--- src/rtl/bcd_scan_counter.sv ---
`default_nettype none
// +--------------------------------------------------------------------+
// | bcd_scan_counter: 4-digit up/down BCD counter with scanned output  |
// | Rev 1.0                                                            |
// +--------------------------------------------------------------------+
module bcd_scan_counter #(
  parameter int unsigned SCAN_DIV = 4
) (
  input  logic        clk,
  input  logic        rst_n,
  input  logic        count_en,
  input  logic        up,
  input  logic        load,
  input  logic [15:0] load_val,
  output logic [15:0] count,
  output logic [3:0]  bcd,
  output logic [3:0]  digit_sel,
  output logic        carry,
  output logic        bad_load
);

  localparam logic [15:0] C_PRESC_MAX = 16'(SCAN_DIV - 1);

  logic [15:0] r_count;
  logic [3:0]  r_bcd;
  logic [3:0]  r_digit_sel;
  logic        r_carry;
  logic        r_bad_load;
  logic [15:0] r_presc;
  logic [1:0]  r_idx;

  logic [15:0] w_inc;
  logic [15:0] w_dec;
  logic        w_inc_wrap;
  logic        w_dec_wrap;
  logic        w_load_ok;
  logic [3:0]  w_cur_digit;

  // Ripple chains: a wrap flag still set after the top digit means 9999->0000 or 0000->9999.
  always_comb begin
    w_inc      = r_count;
    w_dec      = r_count;
    w_inc_wrap = 1'b1;
    w_dec_wrap = 1'b1;
    w_load_ok  = 1'b1;
    for (int i = 0; i < 4; i++) begin
      if (w_inc_wrap) begin
        if (r_count[4*i +: 4] == 4'd9) begin
          w_inc[4*i +: 4] = 4'd0;
        end else begin
          w_inc[4*i +: 4] = r_count[4*i +: 4] + 4'd1;
          w_inc_wrap      = 1'b0;
        end
      end
      if (w_dec_wrap) begin
        if (r_count[4*i +: 4] == 4'd0) begin
          w_dec[4*i +: 4] = 4'd9;
        end else begin
          w_dec[4*i +: 4] = r_count[4*i +: 4] - 4'd1;
          w_dec_wrap      = 1'b0;
        end
      end
      if (load_val[4*i +: 4] > 4'd9) begin
        w_load_ok = 1'b0;
      end
    end
  end

  always_ff @(posedge clk or negedge rst_n) begin
    if (!rst_n) begin
      r_count    <= 16'h0000;
      r_carry    <= 1'b0;
      r_bad_load <= 1'b0;
    end else begin
      r_carry    <= 1'b0;
      r_bad_load <= 1'b0;
      if (load) begin
        if (w_load_ok) begin
          r_count <= load_val;
        end else begin
          r_bad_load <= 1'b1;
        end
      end else if (count_en) begin
        if (up) begin
          r_count <= w_inc;
          r_carry <= w_inc_wrap;
        end else begin
          r_count <= w_dec;
          r_carry <= w_dec_wrap;
        end
      end
    end
  end

  always_comb begin
    w_cur_digit = r_count[3:0];
    case (r_idx)
      2'd0: w_cur_digit = r_count[3:0];
      2'd1: w_cur_digit = r_count[7:4];
      2'd2: w_cur_digit = r_count[11:8];
      2'd3: w_cur_digit = r_count[15:12];
      default: w_cur_digit = r_count[3:0];
    endcase
  end

  // Display registers sample the pre-edge count and index, so they trail by one cycle.
  always_ff @(posedge clk or negedge rst_n) begin
    if (!rst_n) begin
      r_presc     <= 16'h0000;
      r_idx       <= 2'd0;
      r_digit_sel <= 4'b0001;
      r_bcd       <= 4'd0;
    end else begin
      if (r_presc == C_PRESC_MAX) begin
        r_presc <= 16'h0000;
        r_idx   <= r_idx + 2'd1;
      end else begin
        r_presc <= r_presc + 16'h0001;
      end
      r_digit_sel <= 4'b0001 << r_idx;
      r_bcd       <= w_cur_digit;
    end
  end

  assign count     = r_count;
  assign bcd       = r_bcd;
  assign digit_sel = r_digit_sel;
  assign carry     = r_carry;
  assign bad_load  = r_bad_load;

endmodule
`default_nettype wire
--- config.mk ---
export PLATFORM = asap7
export DESIGN_NAME = bcd_scan_counter
export DESIGN_NICKNAME = d
export VERILOG_FILES = /design/src/rtl/bcd_scan_counter.sv
export SDC_FILE = /design/constraint.sdc
export NUM_CORES = 1
export LEC_CHECK = 0
export ABC_AREA = 1
export ABC_CLOCK_PERIOD_IN_PS = 350
export BUFFER_PORTS_ARGS = -buffer_cell BUFx3_ASAP7_75t_R
export CAP_MARGIN = 20
export CORE_ASPECT_RATIO = 0.5
export CORE_MARGIN = 3
export CORE_UTILIZATION = 40
export CORNER = TC
export CTS_BUF_LIST = BUFx4_ASAP7_75t_R BUFx8_ASAP7_75t_R
export CTS_CLUSTER_DIAMETER = 40
export DETAILED_ROUTE_END_ITERATION = 12
export GPL_TIMING_DRIVEN = 0
export HOLD_SLACK_MARGIN = 3.0
export PLACE_DENSITY_LB_ADDON = 0.1
export REMOVE_ABC_BUFFERS = 1
export SLEW_MARGIN = 30
export SYNTH_ARGS = -nofsm -noshare
export SYNTH_HDL_FRONTEND = slang
export SYNTH_SLANG_ARGS = --single-unit
--- constraint.sdc ---
# times in ps, capacitances in fF
create_clock -name clk -period 350 [get_ports clk]
set_clock_uncertainty 15 [all_clocks]
set_input_delay 0 -clock clk [delete_from_list [all_inputs] [get_ports clk]]
set_output_delay 0 -clock clk [all_outputs]
set_load 1 [all_outputs]
After elaboration in Yosys (flattened, before gate mapping)
Cells that the tools add are included.
- register bits after elaboration: 44
- logic and storage cells: 93
- output and inout bits: 26
- input port bits: 21
- add/sub/neg operators: 10
- eq/ne operators: 12
- mux-type cells: 43
- shifts and indexed selects: 1
- order comparisons: 4
- reductions and logical operators: 13
- operators with widths (operator ; number):
    $mux 16 ; 5
    $mux 4 ; 14
    $mux 1 ; 23
    $add 16x1->16 const B ; 1
    $add 4x1->4 const B ; 4
    $eq 16x2->1 const B ; 1
    $eq 4x4->1 const B ; 4
    $gt 4x4->1 const B ; 4
    $logic_not 4->1 ; 4
    $pmux 4 s4 ; 1
    $sub 4x1->4 const B ; 4
    $reduce_and 4->1 ; 3
    $ne 3x1->1 const B ; 3
    $reduce_bool 3->1 ; 3
    $eq 2x2->1 const B ; 2
    $shl 1x2->4 const A ; 1
    $add 2x1->2 const B ; 1
    $eq 2x1->1 const B ; 1
    $logic_not 2->1 ; 1
    $ne 2x1->1 const B ; 1
    $reduce_and 2->1 ; 1
    $reduce_bool 2->1 ; 1

Longest topological paths before layout
Gate-level depths: netlist of the first run.
- depth in word-level cells: 8
- gate-level depth with buffers: 9
- mapped depth without buffers: 9

Worst setup path before layout of the first run
OpenSTA, ideal clock, no wires.
- kind: register -> register
- start point: reg r_count[2] (netlist: count[2])
- end point: reg r_count[11] (netlist: count[11])
- stages on the path, launching flop included: 9
- slack: 79.3 ps
- arrival: 230.5 ps
- setup time: 25.2 ps
- required time: 309.8 ps
- clock period less this slack: 270.7 ps
- buffers on the path: 0
- cells stage by stage: DFFASRHQNx1 -> NAND2x1 -> INVx1 -> NAND2x1 -> OAI21x1 -> INVx2 -> AOI21x1 -> NAND2x2 -> OAI21x1
- word-level cells in the longest chain between the ends: 5
- elaborated cells between the ends (all ways): 9
- those cells by class: eq/ne: 2; mux: 4; reduce/logical: 3
- ends and longest elaborated chain (item ; line ; RTL):
    start: declaration ; 24 ; logic [15:0] r_count;
    start signal: assignment ; 79 ; r_count <= load_val;
    start signal: assignment ; 85 ; r_count <= w_inc;
    start signal: assignment ; 88 ; r_count <= w_dec;
    $eq 4x4->1 / $logic_not 4->1 (equally long branches) ; 48, 56 ;
    $mux 1 (on tied branches) ; 48, 56 ;
    $mux 1 (on tied branches) ; 47, 55 ;
    $ne 3x1->1 (no source line) / $reduce_bool 3->1 (equally long branches) ; -- ;
    $reduce_and 4->1 (no source line) * ; -- ;
Mark *: on every way between the ends. The rest lies on a longest branch, timed or not.
A chain may end at the register's enable or synchronous reset.

Final worst setup path of the first run
- start point: in load
- end point: reg r_count[9] (netlist: count[9])
- word-level cells in the longest chain between the ends: 2
- elaborated cells between the ends (all ways): 6
- those cells by class: eq/ne: 2; mux: 1; reduce/logical: 3
- ends and longest elaborated chain (item ; line ; RTL):
    start: declaration ; 13 ; input logic load,
    $ne 3x1->1 (no source line) (tied with other cells) ; -- ;
    $reduce_and 4->1 (no source line) ; -- ;
Parallel ways exist; a longest one is shown, timed or not.

==> impl_metrics.yaml, run 1 <==
setup_path:
  critical-path-top-delay-family: "buffers and inverters"
  cp-start-kind: "primary input"
  crit_slowest_cell: "INVx1"
  worstPathRequired_ps: 376
  path_cells: "BUFx2 -> BUFx3 -> INVx1 -> NAND2x2 -> INVx3 -> OAI21x1 -> INVx2 -> AOI21x1 -> NAND2x2 -> OAI21x1 -> BUFx2"
  crit_buf_inv: 6
  end_kind: "register"
  worstSetupPathType: "in2reg"
  arrival_ps: 346
  crit_path_max_incr_delay_ps: 74
  critPathMaxFanout: 20
die:
  core_um2: 113
  io_pins: 47
  fp-row-count: 27
  fp.dieW_um: 21.5
  die_area_um2: 296
  initial_core_util: 0.427
  dieHeight_um: 13.8
placement:
  port_buffers: 46
  hpwl_um: 868
  place.gp.congestion: 0.558
finish:
  final_common_cell: "BUFx2"
  layout-drive-gt1-share: 0.363
  syn2layout_area_growth_pct: 27.6
  utilization: 0.545
  finalNetCount: 552
  n_antenna_cell: 0
  final_cell_mix: "BUFx2, NOR2x1, INVx1"
detailed_routing:
  wl_per_cell_um: 1.90
  drtAntennaViolNets: 0
  m3_length_um: 539
  finalWirelength_um: 1110
  drtPass1Iterations: 4
  dr_wl_m4_um: 121
  drtIter0Drc: 56
  vias_per_cell: 6.23
  vias: 3648
  m2_length_um: 413
  drcViolationCount: 0
sta:
  setup_viol: 0
  hold_violations: 0
  slew-limit-headroom: 0.531
  rsz0062_at_grt: "false"
  finalCritPeriodShare: 0.914
  maxSlewViolCount: 0
  setup_tns_ps: 0
  post-route-min-period_ps: 320
  worst_slew_pin_slew_ps: 150
  fmax_ghz: 3.13
grt:
  grt_pass1_wl_um: 1780
  grt_max_degree: 45
  overflow: 0
  grt_pass1_vias: 3521
  gr-usage-all-layers: 0.0463
clocking:
  cts-root-buf: "BUFx4"
  insertion_delay_ps: 59
  cts.reportedPaths.clkPinSlew_ps: 29
  numCtsBuffers: 5
  htreeDepth: 2
  max-clock-path-buffers: 2
  cts_setup_buffers: 0
  cts_tree: "done"
  cts.sinks: 44
synth:
  synth_cell_type_count: 36
  yosysWarnings: 1
  syn_area_um2: 48.1
  yosysSeqAreaShare: 0.347
  avgSynthCellArea_um2: 0.130
  syn_inst: 370
  ys_seq_elements: 44
power_and_ir_drop:
  vdd_drop_max_v: 0.00172
  leakage_nw: 44.0
  pwr_density_cell_mw_per_mm2: 8080
run:
  maxCapViolCount: 0
run_status:
  status: "completed"
worst_hold_path:
  hp-class: "in2reg"
[tightest hold or removal path, delay by kind of cell]
family,cells,cell delay (ps)
AOI/OAI and AO/OA,2,34
and+or+nand+nor,2,33
buffers and inverters,2,31
[logic make-up (layout without fill, tap and decap cells)]
logic type	after synthesis	in the layout	share of synthesized area
simple gates	153	153	0.309
compound gates	84	84	0.206
buf+inv	70	189	0.0773
flops	44	44	0.347
xor+xnor	18	18	0.0601
other cells	1	44	0.000910
[synth_stat cells]
master / instances / share of area
AOI221x1: 1 / 0.0042
AND4x1: 3 / 0.0064
OR4x1: 1 / 0.0021
AND3x1: 9 / 0.016
BUFx6f: 2 / 0.0061
AO22x1: 4 / 0.011
INVx3: 4 / 0.0061
DFFASRHQNx1: 44 / 0.35
XOR2x2: 17 / 0.057
AO21x1: 9 / 0.016
AOI211x1: 1 / 0.0036
XNOR2x2: 1 / 0.0033
AND5x1: 1 / 0.0024
NAND3x2: 2 / 0.012
NOR2x1: 53 / 0.096
BUFx3: 1 / 0.0018
AOI21x1: 25 / 0.061
AOI22x1: 2 / 0.0061
INVx1: 52 / 0.047
NOR2x2: 3 / 0.0091
AND2x4: 1 / 0.0030
AO221x1: 4 / 0.012
OA21x2: 5 / 0.011
BUFx4f: 1 / 0.0024
NAND2x1: 43 / 0.078
NOR3x1: 5 / 0.017
OR3x1: 4 / 0.0073
BUFx2: 5 / 0.0076
OAI21x1: 31 / 0.075
AND2x2: 18 / 0.033
NAND2x2: 5 / 0.015
OR2x2: 4 / 0.0073
INVx2: 5 / 0.0061
NAND3x1: 1 / 0.0033
TIEHIx1: 1 / 0.00091
OAI22x1: 2 / 0.0061
[sequential cells by signal, summed over array words and instances, names as in the netlist]
name,cells
count,16
digit_sel,4
bad_load,1
r_presc,16
carry,1
bcd,4
r_idx,2
[report_power, final]
group	switching, mW	leakage (nW)	internal [mW]
combinational	0.137	35.9	0.110
clock	0.0530	1.04	0.0383
sequential	0.0279	7.04	0.129
total	0.217	44.0	0.278
[layout make-up]
type                       count  area, um2
sequential                    44       16.7
tap                           54       1.57
multi-input combinational    255       27.6
fill                         660       51.3
timing repair buffer         120       9.80
tie                           44       1.92
inverter                      61       2.86
clock buffer                   6      0.685
clock inverter                 2      0.175
[per-layer routing]
layer  vias to the layer above  global-route usage  share of wire
M7                           -                   0              0
M6                           0                   0              0
M5                           0              0.0116          0.033
M4                          36              0.0224           0.11
M3                         162              0.0912           0.48
M2                        2001              0.0993           0.37
M1                        1449                   -              -
[what timing repair did]
item	in CTS	in global routing
resized for setup	0	0
hold buffers	69	3
hold endpoints to repair	62	23
[stage by stage]
stage	cell area, um2	hold slack [ps]	cells	power, mW	worst slack (ps)
detailed placement	54.7	11.8	504	0.386	-5.68
floorplan	49.1	-41.7	404	0.325	79.3
global route	61.3	4.31	586	0.520	17.1
CTS	60.6	3.79	581	0.498	31.7
global placement	54.7	10.5	504	0.384	0.0212
finish	61.3	5.66	586	0.496	30.2
[worst paths after layout]
check                             from            to  slack (ps)  cells past startpoint
min reg2reg                 r_presc[0]    r_presc[0]          39                      0
max                               load      count[9]          30                     11
min in group asynchronous        rst_n   r_presc[13]          10                      7
max reg2reg                   count[2]      count[9]          32                      9
min                        load_val[0]      count[0]           6                      6
max in group asynchronous        rst_n  digit_sel[0]         217                      9
Note: power is estimated with default switching activity, not from simulation.
==> run 2: changes to the inputs <==
--- a/config.mk
+++ b/config.mk
@@ -11,7 +11,7 @@
 export CAP_MARGIN = 20
 export CORE_ASPECT_RATIO = 0.5
 export CORE_MARGIN = 3
-export CORE_UTILIZATION = 40
+export CORE_UTILIZATION = 55
 export CORNER = TC
 export CTS_BUF_LIST = BUFx4_ASAP7_75t_R BUFx8_ASAP7_75t_R
 export CTS_CLUSTER_DIAMETER = 40
==> run 2 against run 1 <==
  * Critical endpoint is now count[15]
  * Combinational power about the same
  * Worst setup slack got worse by 5.7 ps
  * Clock-buffer cell count unchanged
  * Cell count decreased by 1.0%
  * Utilization increased by 20 points
  * Hold slack improved by 0.90 ps
  * Critical path type unchanged
  * Sequential share of layout area about the same
  * Non-clock buffer count increased by 2
  * Final area decreased by 0.14%
  * Power decreased by 0.16%
  * Maximum frequency decreased by 1.8%
  * First-iteration DRC count increased by 46%
==> impl_metrics.yaml, run 2 (synthesized netlist as in run 1, its figures left out) <==
run_status:
  status: "completed"
die:
  dieHeight_um: 12.6
  die_area_um2: 242
  initial_core_util: 0.587
  fp-row-count: 23
  core_um2: 81.8
  fp.dieW_um: 19.2
  io_pins: 47
detailed_routing:
  highest_layer: "M5"
  dr_wl_m4_um: 136
  drtAntennaViolNets: 0
  m3_length_um: 541
  finalWirelength_um: 1080
  drtIter0Drc: 82
  drtPass1Iterations: 3
  drcViolationCount: 0
  vias_per_cell: 6.32
  wl_per_cell_um: 1.86
  vias: 3663
  m2_length_um: 364
setup_path:
  worstSetupPathType: "in2reg"
  worstPathRequired_ps: 378
  rrSetupSlack_ps: 39
  rr_worst_depth: 9
  r2r_start: "count[2]"
  end_kind: "register"
  arrival_ps: 354
  critPathMaxFanout: 20
  r2r-end: "count[15]"
  cp-start-kind: "primary input"
placement:
  pre_cts_slack_ps: -3.33
  hpwl_um: 822
  place.gp.congestion: 0.567
  placed_area_um2: 54.5
  port_buffers: 46
power_and_ir_drop:
  power_mw: 0.495
  p_int_mw: 0.279
  switching_share: 0.437
  vdd_drop_max_v: 0.00345
  pwr_density_cell_mw_per_mm2: 8080
  combPwrFrac: 0.497
  leakage_nw: 44.2
  seqPwrFrac: 0.318
  p_sw_mw: 0.216
  power.clock.fraction: 0.185
finish:
  syn2layout_area_growth_pct: 27.4
  final_common_cell: "BUFx2"
  finalNetCount: 554
  layout-drive-gt1-share: 0.365
  fillCellCount: 452
  final_cell_mix: "BUFx2, NOR2x1, INVx1"
  stdcell_area_um2: 61.2
  n_antenna_cell: 0
sta:
  finalCritPeriodShare: 0.930
  worst_slew_pin_slew_ps: 160
  rsz0062_at_grt: "false"
  post-route-min-period_ps: 325
  hold_violations: 0
  setup_slack_ps: 24.5
  setup_viol: 0
  maxSlewViolCount: 0
  fmax_ghz: 3.07
  slew-limit-headroom: 0.499
clocking:
  cts.reportedPaths.clkPinSlew_ps: 26
  cts.sinks: 44
  cts-root-buf: "BUFx4"
  max-clock-path-buffers: 2
  insertion_delay_ps: 59
  cts_setup_buffers: 0
  htreeDepth: 2
  numCtsBuffers: 5
  cts_tree: "done"
grt:
  overflow: 0
  grt_pass1_wl_um: 1710
  grt_max_degree: 45
  gr-usage-all-layers: 0.0547
  grt_pass1_vias: 3520
worst_hold_path:
  whs_endpoint: "count[3]"
  hp-start: "load"
  hp-class: "in2reg"
  min_path_cells: 5
run:
  maxCapViolCount: 0
[run 2: cell types whose count changed in the layout (fill, tap and decap cells not counted)]
| cell | delta |
|---|---|
| INVx4 | -2 |
| INVx5 | +1 |
| INVx3 | +1 |
| BUFx2 | +2 |
[run 2: worst max-delay path: stages]
cell and delay (ps):
BUFx2 14, BUFx3 37, INVx1 79, NAND2x2 60, INVx3 19, OAI21x1 18
INVx2 12, AOI21x1 45, NAND2x1 21, OAI21x1 16, BUFx2 20
[run 2: how the worst max path moves through the flow]
| stage | from | end | slack (ps) | depth (start not counted) |
|---|---|---|---|---|
| after floorplan | count[2] | count[11] | 79 | 8 |
| after global placement | load | count[9] | 4 | 9 |
| after detailed placement | load | count[9] | -3 | 9 |
| after CTS | load | count[9] | 34 | 11 |
| after global routing | load | count[15] | 18 | 11 |
| final | load | count[15] | 25 | 11 |
[run 2: layout make-up]
| type | count | area [um2] | area share |
|---|---|---|---|
| Multi-Input combinational cell | 255 | 27.6 | 0.451 |
| Sequential cell | 44 | 16.7 | 0.272 |
| Timing Repair Buffer | 122 | 9.94 | 0.162 |
| Inverter | 61 | 2.86 | 0.0467 |
| Tie cell | 44 | 1.92 | 0.0314 |
| Tap cell | 46 | 1.34 | 0.0219 |
| Clock buffer | 6 | 0.685 | 0.0112 |
| Clock inverter | 2 | 0.175 | 0.00286 |
[run 2: power groups by stage]
| stage | logic, mW | registers [mW] | clock network (mW) |
|---|---|---|---|
| floorplan | 0.167 | 0.157 | 0 |
| global placement | 0.220 | 0.160 | 0 |
| detailed placement | 0.223 | 0.160 | 0 |
| CTS | 0.245 | 0.157 | 0.0928 |
| global route | 0.260 | 0.159 | 0.0973 |
| finish | 0.246 | 0.157 | 0.0914 |
[run 2: what timing repair did]
action,4_1_cts,5_1_grt
hold endpoints to repair,62,24
hold buffers,71,3
resized for setup,0,0
[run 2: per-layer routing]
| metal | vias up | track usage |
|---|---|---|
| M6 | 0 | 0 |
| M1 | 1453 | - |
| M3 | 200 | 0.113 |
| M7 | - | 0 |
| M2 | 1970 | 0.110 |
| M4 | 40 | 0.0270 |
| M5 | 0 | 0.0149 |
[run 2: per-stage QoR]
stage	setup TNS, ps	utilization	cells	hold slack, ps
after floorplan	0	-	404	-41.7
after global placement	0	0.666	496	10.5
after detailed placement	-8.71	0.666	496	10.2
after CTS	0	0.739	575	3.96
after global routing	0	0.748	580	5.87
final	0	0.748	580	6.56
==> run 3: changes to the inputs <==
--- a/config.mk
+++ b/config.mk
@@ -7,7 +7,6 @@
 export LEC_CHECK = 0
 export ABC_AREA = 1
 export ABC_CLOCK_PERIOD_IN_PS = 350
-export BUFFER_PORTS_ARGS = -buffer_cell BUFx3_ASAP7_75t_R
 export CAP_MARGIN = 20
 export CORE_ASPECT_RATIO = 0.5
 export CORE_MARGIN = 3
@@ -16,6 +15,7 @@
 export CTS_BUF_LIST = BUFx4_ASAP7_75t_R BUFx8_ASAP7_75t_R
 export CTS_CLUSTER_DIAMETER = 40
 export DETAILED_ROUTE_END_ITERATION = 12
+export DONT_BUFFER_PORTS = 1
 export GPL_TIMING_DRIVEN = 0
 export HOLD_SLACK_MARGIN = 3.0
 export PLACE_DENSITY_LB_ADDON = 0.1
==> run 3 against run 2 <==
  * Sequential power barely moved
  * Via count shrank 1.9%
  * Global-route usage about the same
  * Final area fell by 4.7%
  * Power shrank 3.0%
  * Clock power about the same
  * Cell count fell by 4.3%
  * Clock-buffer cell count did not move
  * Highest routed layer unchanged
  * Hold slack got worse by 1.8 ps
  * Die area stayed put
  * Combinational power shrank 6%
==> impl_metrics.yaml, run 3 (synthesized netlist as in run 1, its figures left out) <==
sta:
  post-route-min-period_ps: 332
  maxSlewViolCount: 0
  slew-limit-headroom: 0.397
  setup_slack_ps: 17.8
  worst_slew_pin_slew_ps: 193
  setup_tns_ps: 0
  setup_viol: 0
  whs_ps: 4.76
  fmax_ghz: 3.01
  finalCritPeriodShare: 0.949
  hold_violations: 0
  rsz0062_at_grt: "false"
finish:
  syn2layout_area_growth_pct: 21.4
  stdcell_count: 555
  stdcell_area_um2: 58.4
  finalNetCount: 529
  final_common_cell: "BUFx2"
  layout-drive-gt1-share: 0.334
  n_antenna_cell: 0
  fillCellCount: 422
  final_cell_mix: "BUFx2, NOR2x1, INVx1"
  utilization: 0.713
detailed_routing:
  drcViolationCount: 0
  drtAntennaViolNets: 0
  wl_per_cell_um: 1.94
  m3_length_um: 514
  dr_wl_m4_um: 136
  highest_layer: "M5"
  m2_length_um: 372
  drtIter0Drc: 74
  vias: 3592
  finalWirelength_um: 1080
  vias_per_cell: 6.47
  drtPass1Iterations: 4
setup_path:
  critPathMaxFanout: 20
  arrival_ps: 360
  end_kind: "register"
  worstSetupPathType: "in2reg"
  cp-start-kind: "primary input"
  worstPathRequired_ps: 377
placement:
  placed_area_um2: 50.4
  dp_cells: 450
  port_buffers: 0
  pre_cts_slack_ps: 54.1
  place.gp.congestion: 0.558
  hpwl_um: 794
die:
  fp.dieW_um: 19.2
  initial_core_util: 0.587
  io_pins: 47
  fp-row-count: 23
  die_area_um2: 242
  core_um2: 81.8
  dieHeight_um: 12.6
grt:
  grt_pass1_wl_um: 1710
  grt_pass1_vias: 3395
  gr-usage-all-layers: 0.0544
  grt_max_degree: 44
  overflow: 0
clocking:
  cts.reportedPaths.clkPinSlew_ps: 28
  cts.sinks: 44
  cts-root-buf: "BUFx4"
  max-clock-path-buffers: 2
  insertion_delay_ps: 59
  cts_tree: "done"
  cts.repair.resized: 0
  numCtsBuffers: 5
  htreeDepth: 2
power_and_ir_drop:
  power_mw: 0.480
  vdd_drop_max_v: 0.00377
  leakage_nw: 40.0
  pwr_density_cell_mw_per_mm2: 8220
run_status:
  status: "completed"
run:
  maxCapViolCount: 0
worst_hold_path:
  hp-class: "in2reg"
run 3: changes by cell type in the layout (fill, tap and decap cells not counted):
| cell | previous run | this run |
|---|---|---|
| BUFx2 | 74 | 97 |
| BUFx3 | 46 | 0 |
| BUFx12f | 2 | 0 |
run 3: area by class of cell:
type                    count  area (um2)  share of cell area
multi-input cells         255        27.6               0.473
clock buffers               6       0.685              0.0117
clock inverters             2       0.175             0.00300
well taps                  46        1.34              0.0230
tie cells                  44        1.92              0.0330
repair buffers             97        7.07               0.121
inverters                  61        2.86              0.0490
flip-flops and latches     44        16.7               0.286
run 3: metal layers:
metal,up-vias,GRT usage
M6,0,0
M5,0,0.0167
M1,1404,-
M7,-,0
M4,45,0.0272
M3,197,0.107
M2,1946,0.114
run 3: path summary, 6_finish.rpt:
check | startpoint | endpoint | slack [ps] | cells after the start
worst max-delay path | load | count[11] | 18 | 10
worst min register to register | r_presc[0] | r_presc[0] | 38 | 0
worst max register to register | count[2] | count[8] | 29 | 9
max in group asynchronous | rst_n | count[11] | 224 | 7
min in group asynchronous | rst_n | digit_sel[0] | 7 | 7
worst min-delay path | count_en | carry | 5 | 8
run 3: timing repair:
item,in CTS,in global routing
setup endpoints to repair,0,0
setup buffers,0,0
hold buffers,97,0
endpoints found under the hold margin,62,0
run 3: worst max-delay path, cell delays in order:
cell and delay (ps):
BUFx2 51, INVx1 88, NAND2x2 60, INVx3 19
OAI21x1 18, INVx2 12, AOI21x1 45, NAND2x2 20
OAI21x1 16, BUFx2 20
run 3: where the power goes:
part	total [mW]	internal, mW	switching (mW)
sequential	0.157	0.129	0.0281
clock	0.0912	0.0385	0.0527
combinational	0.231	0.0991	0.132
total	0.480	0.267	0.213
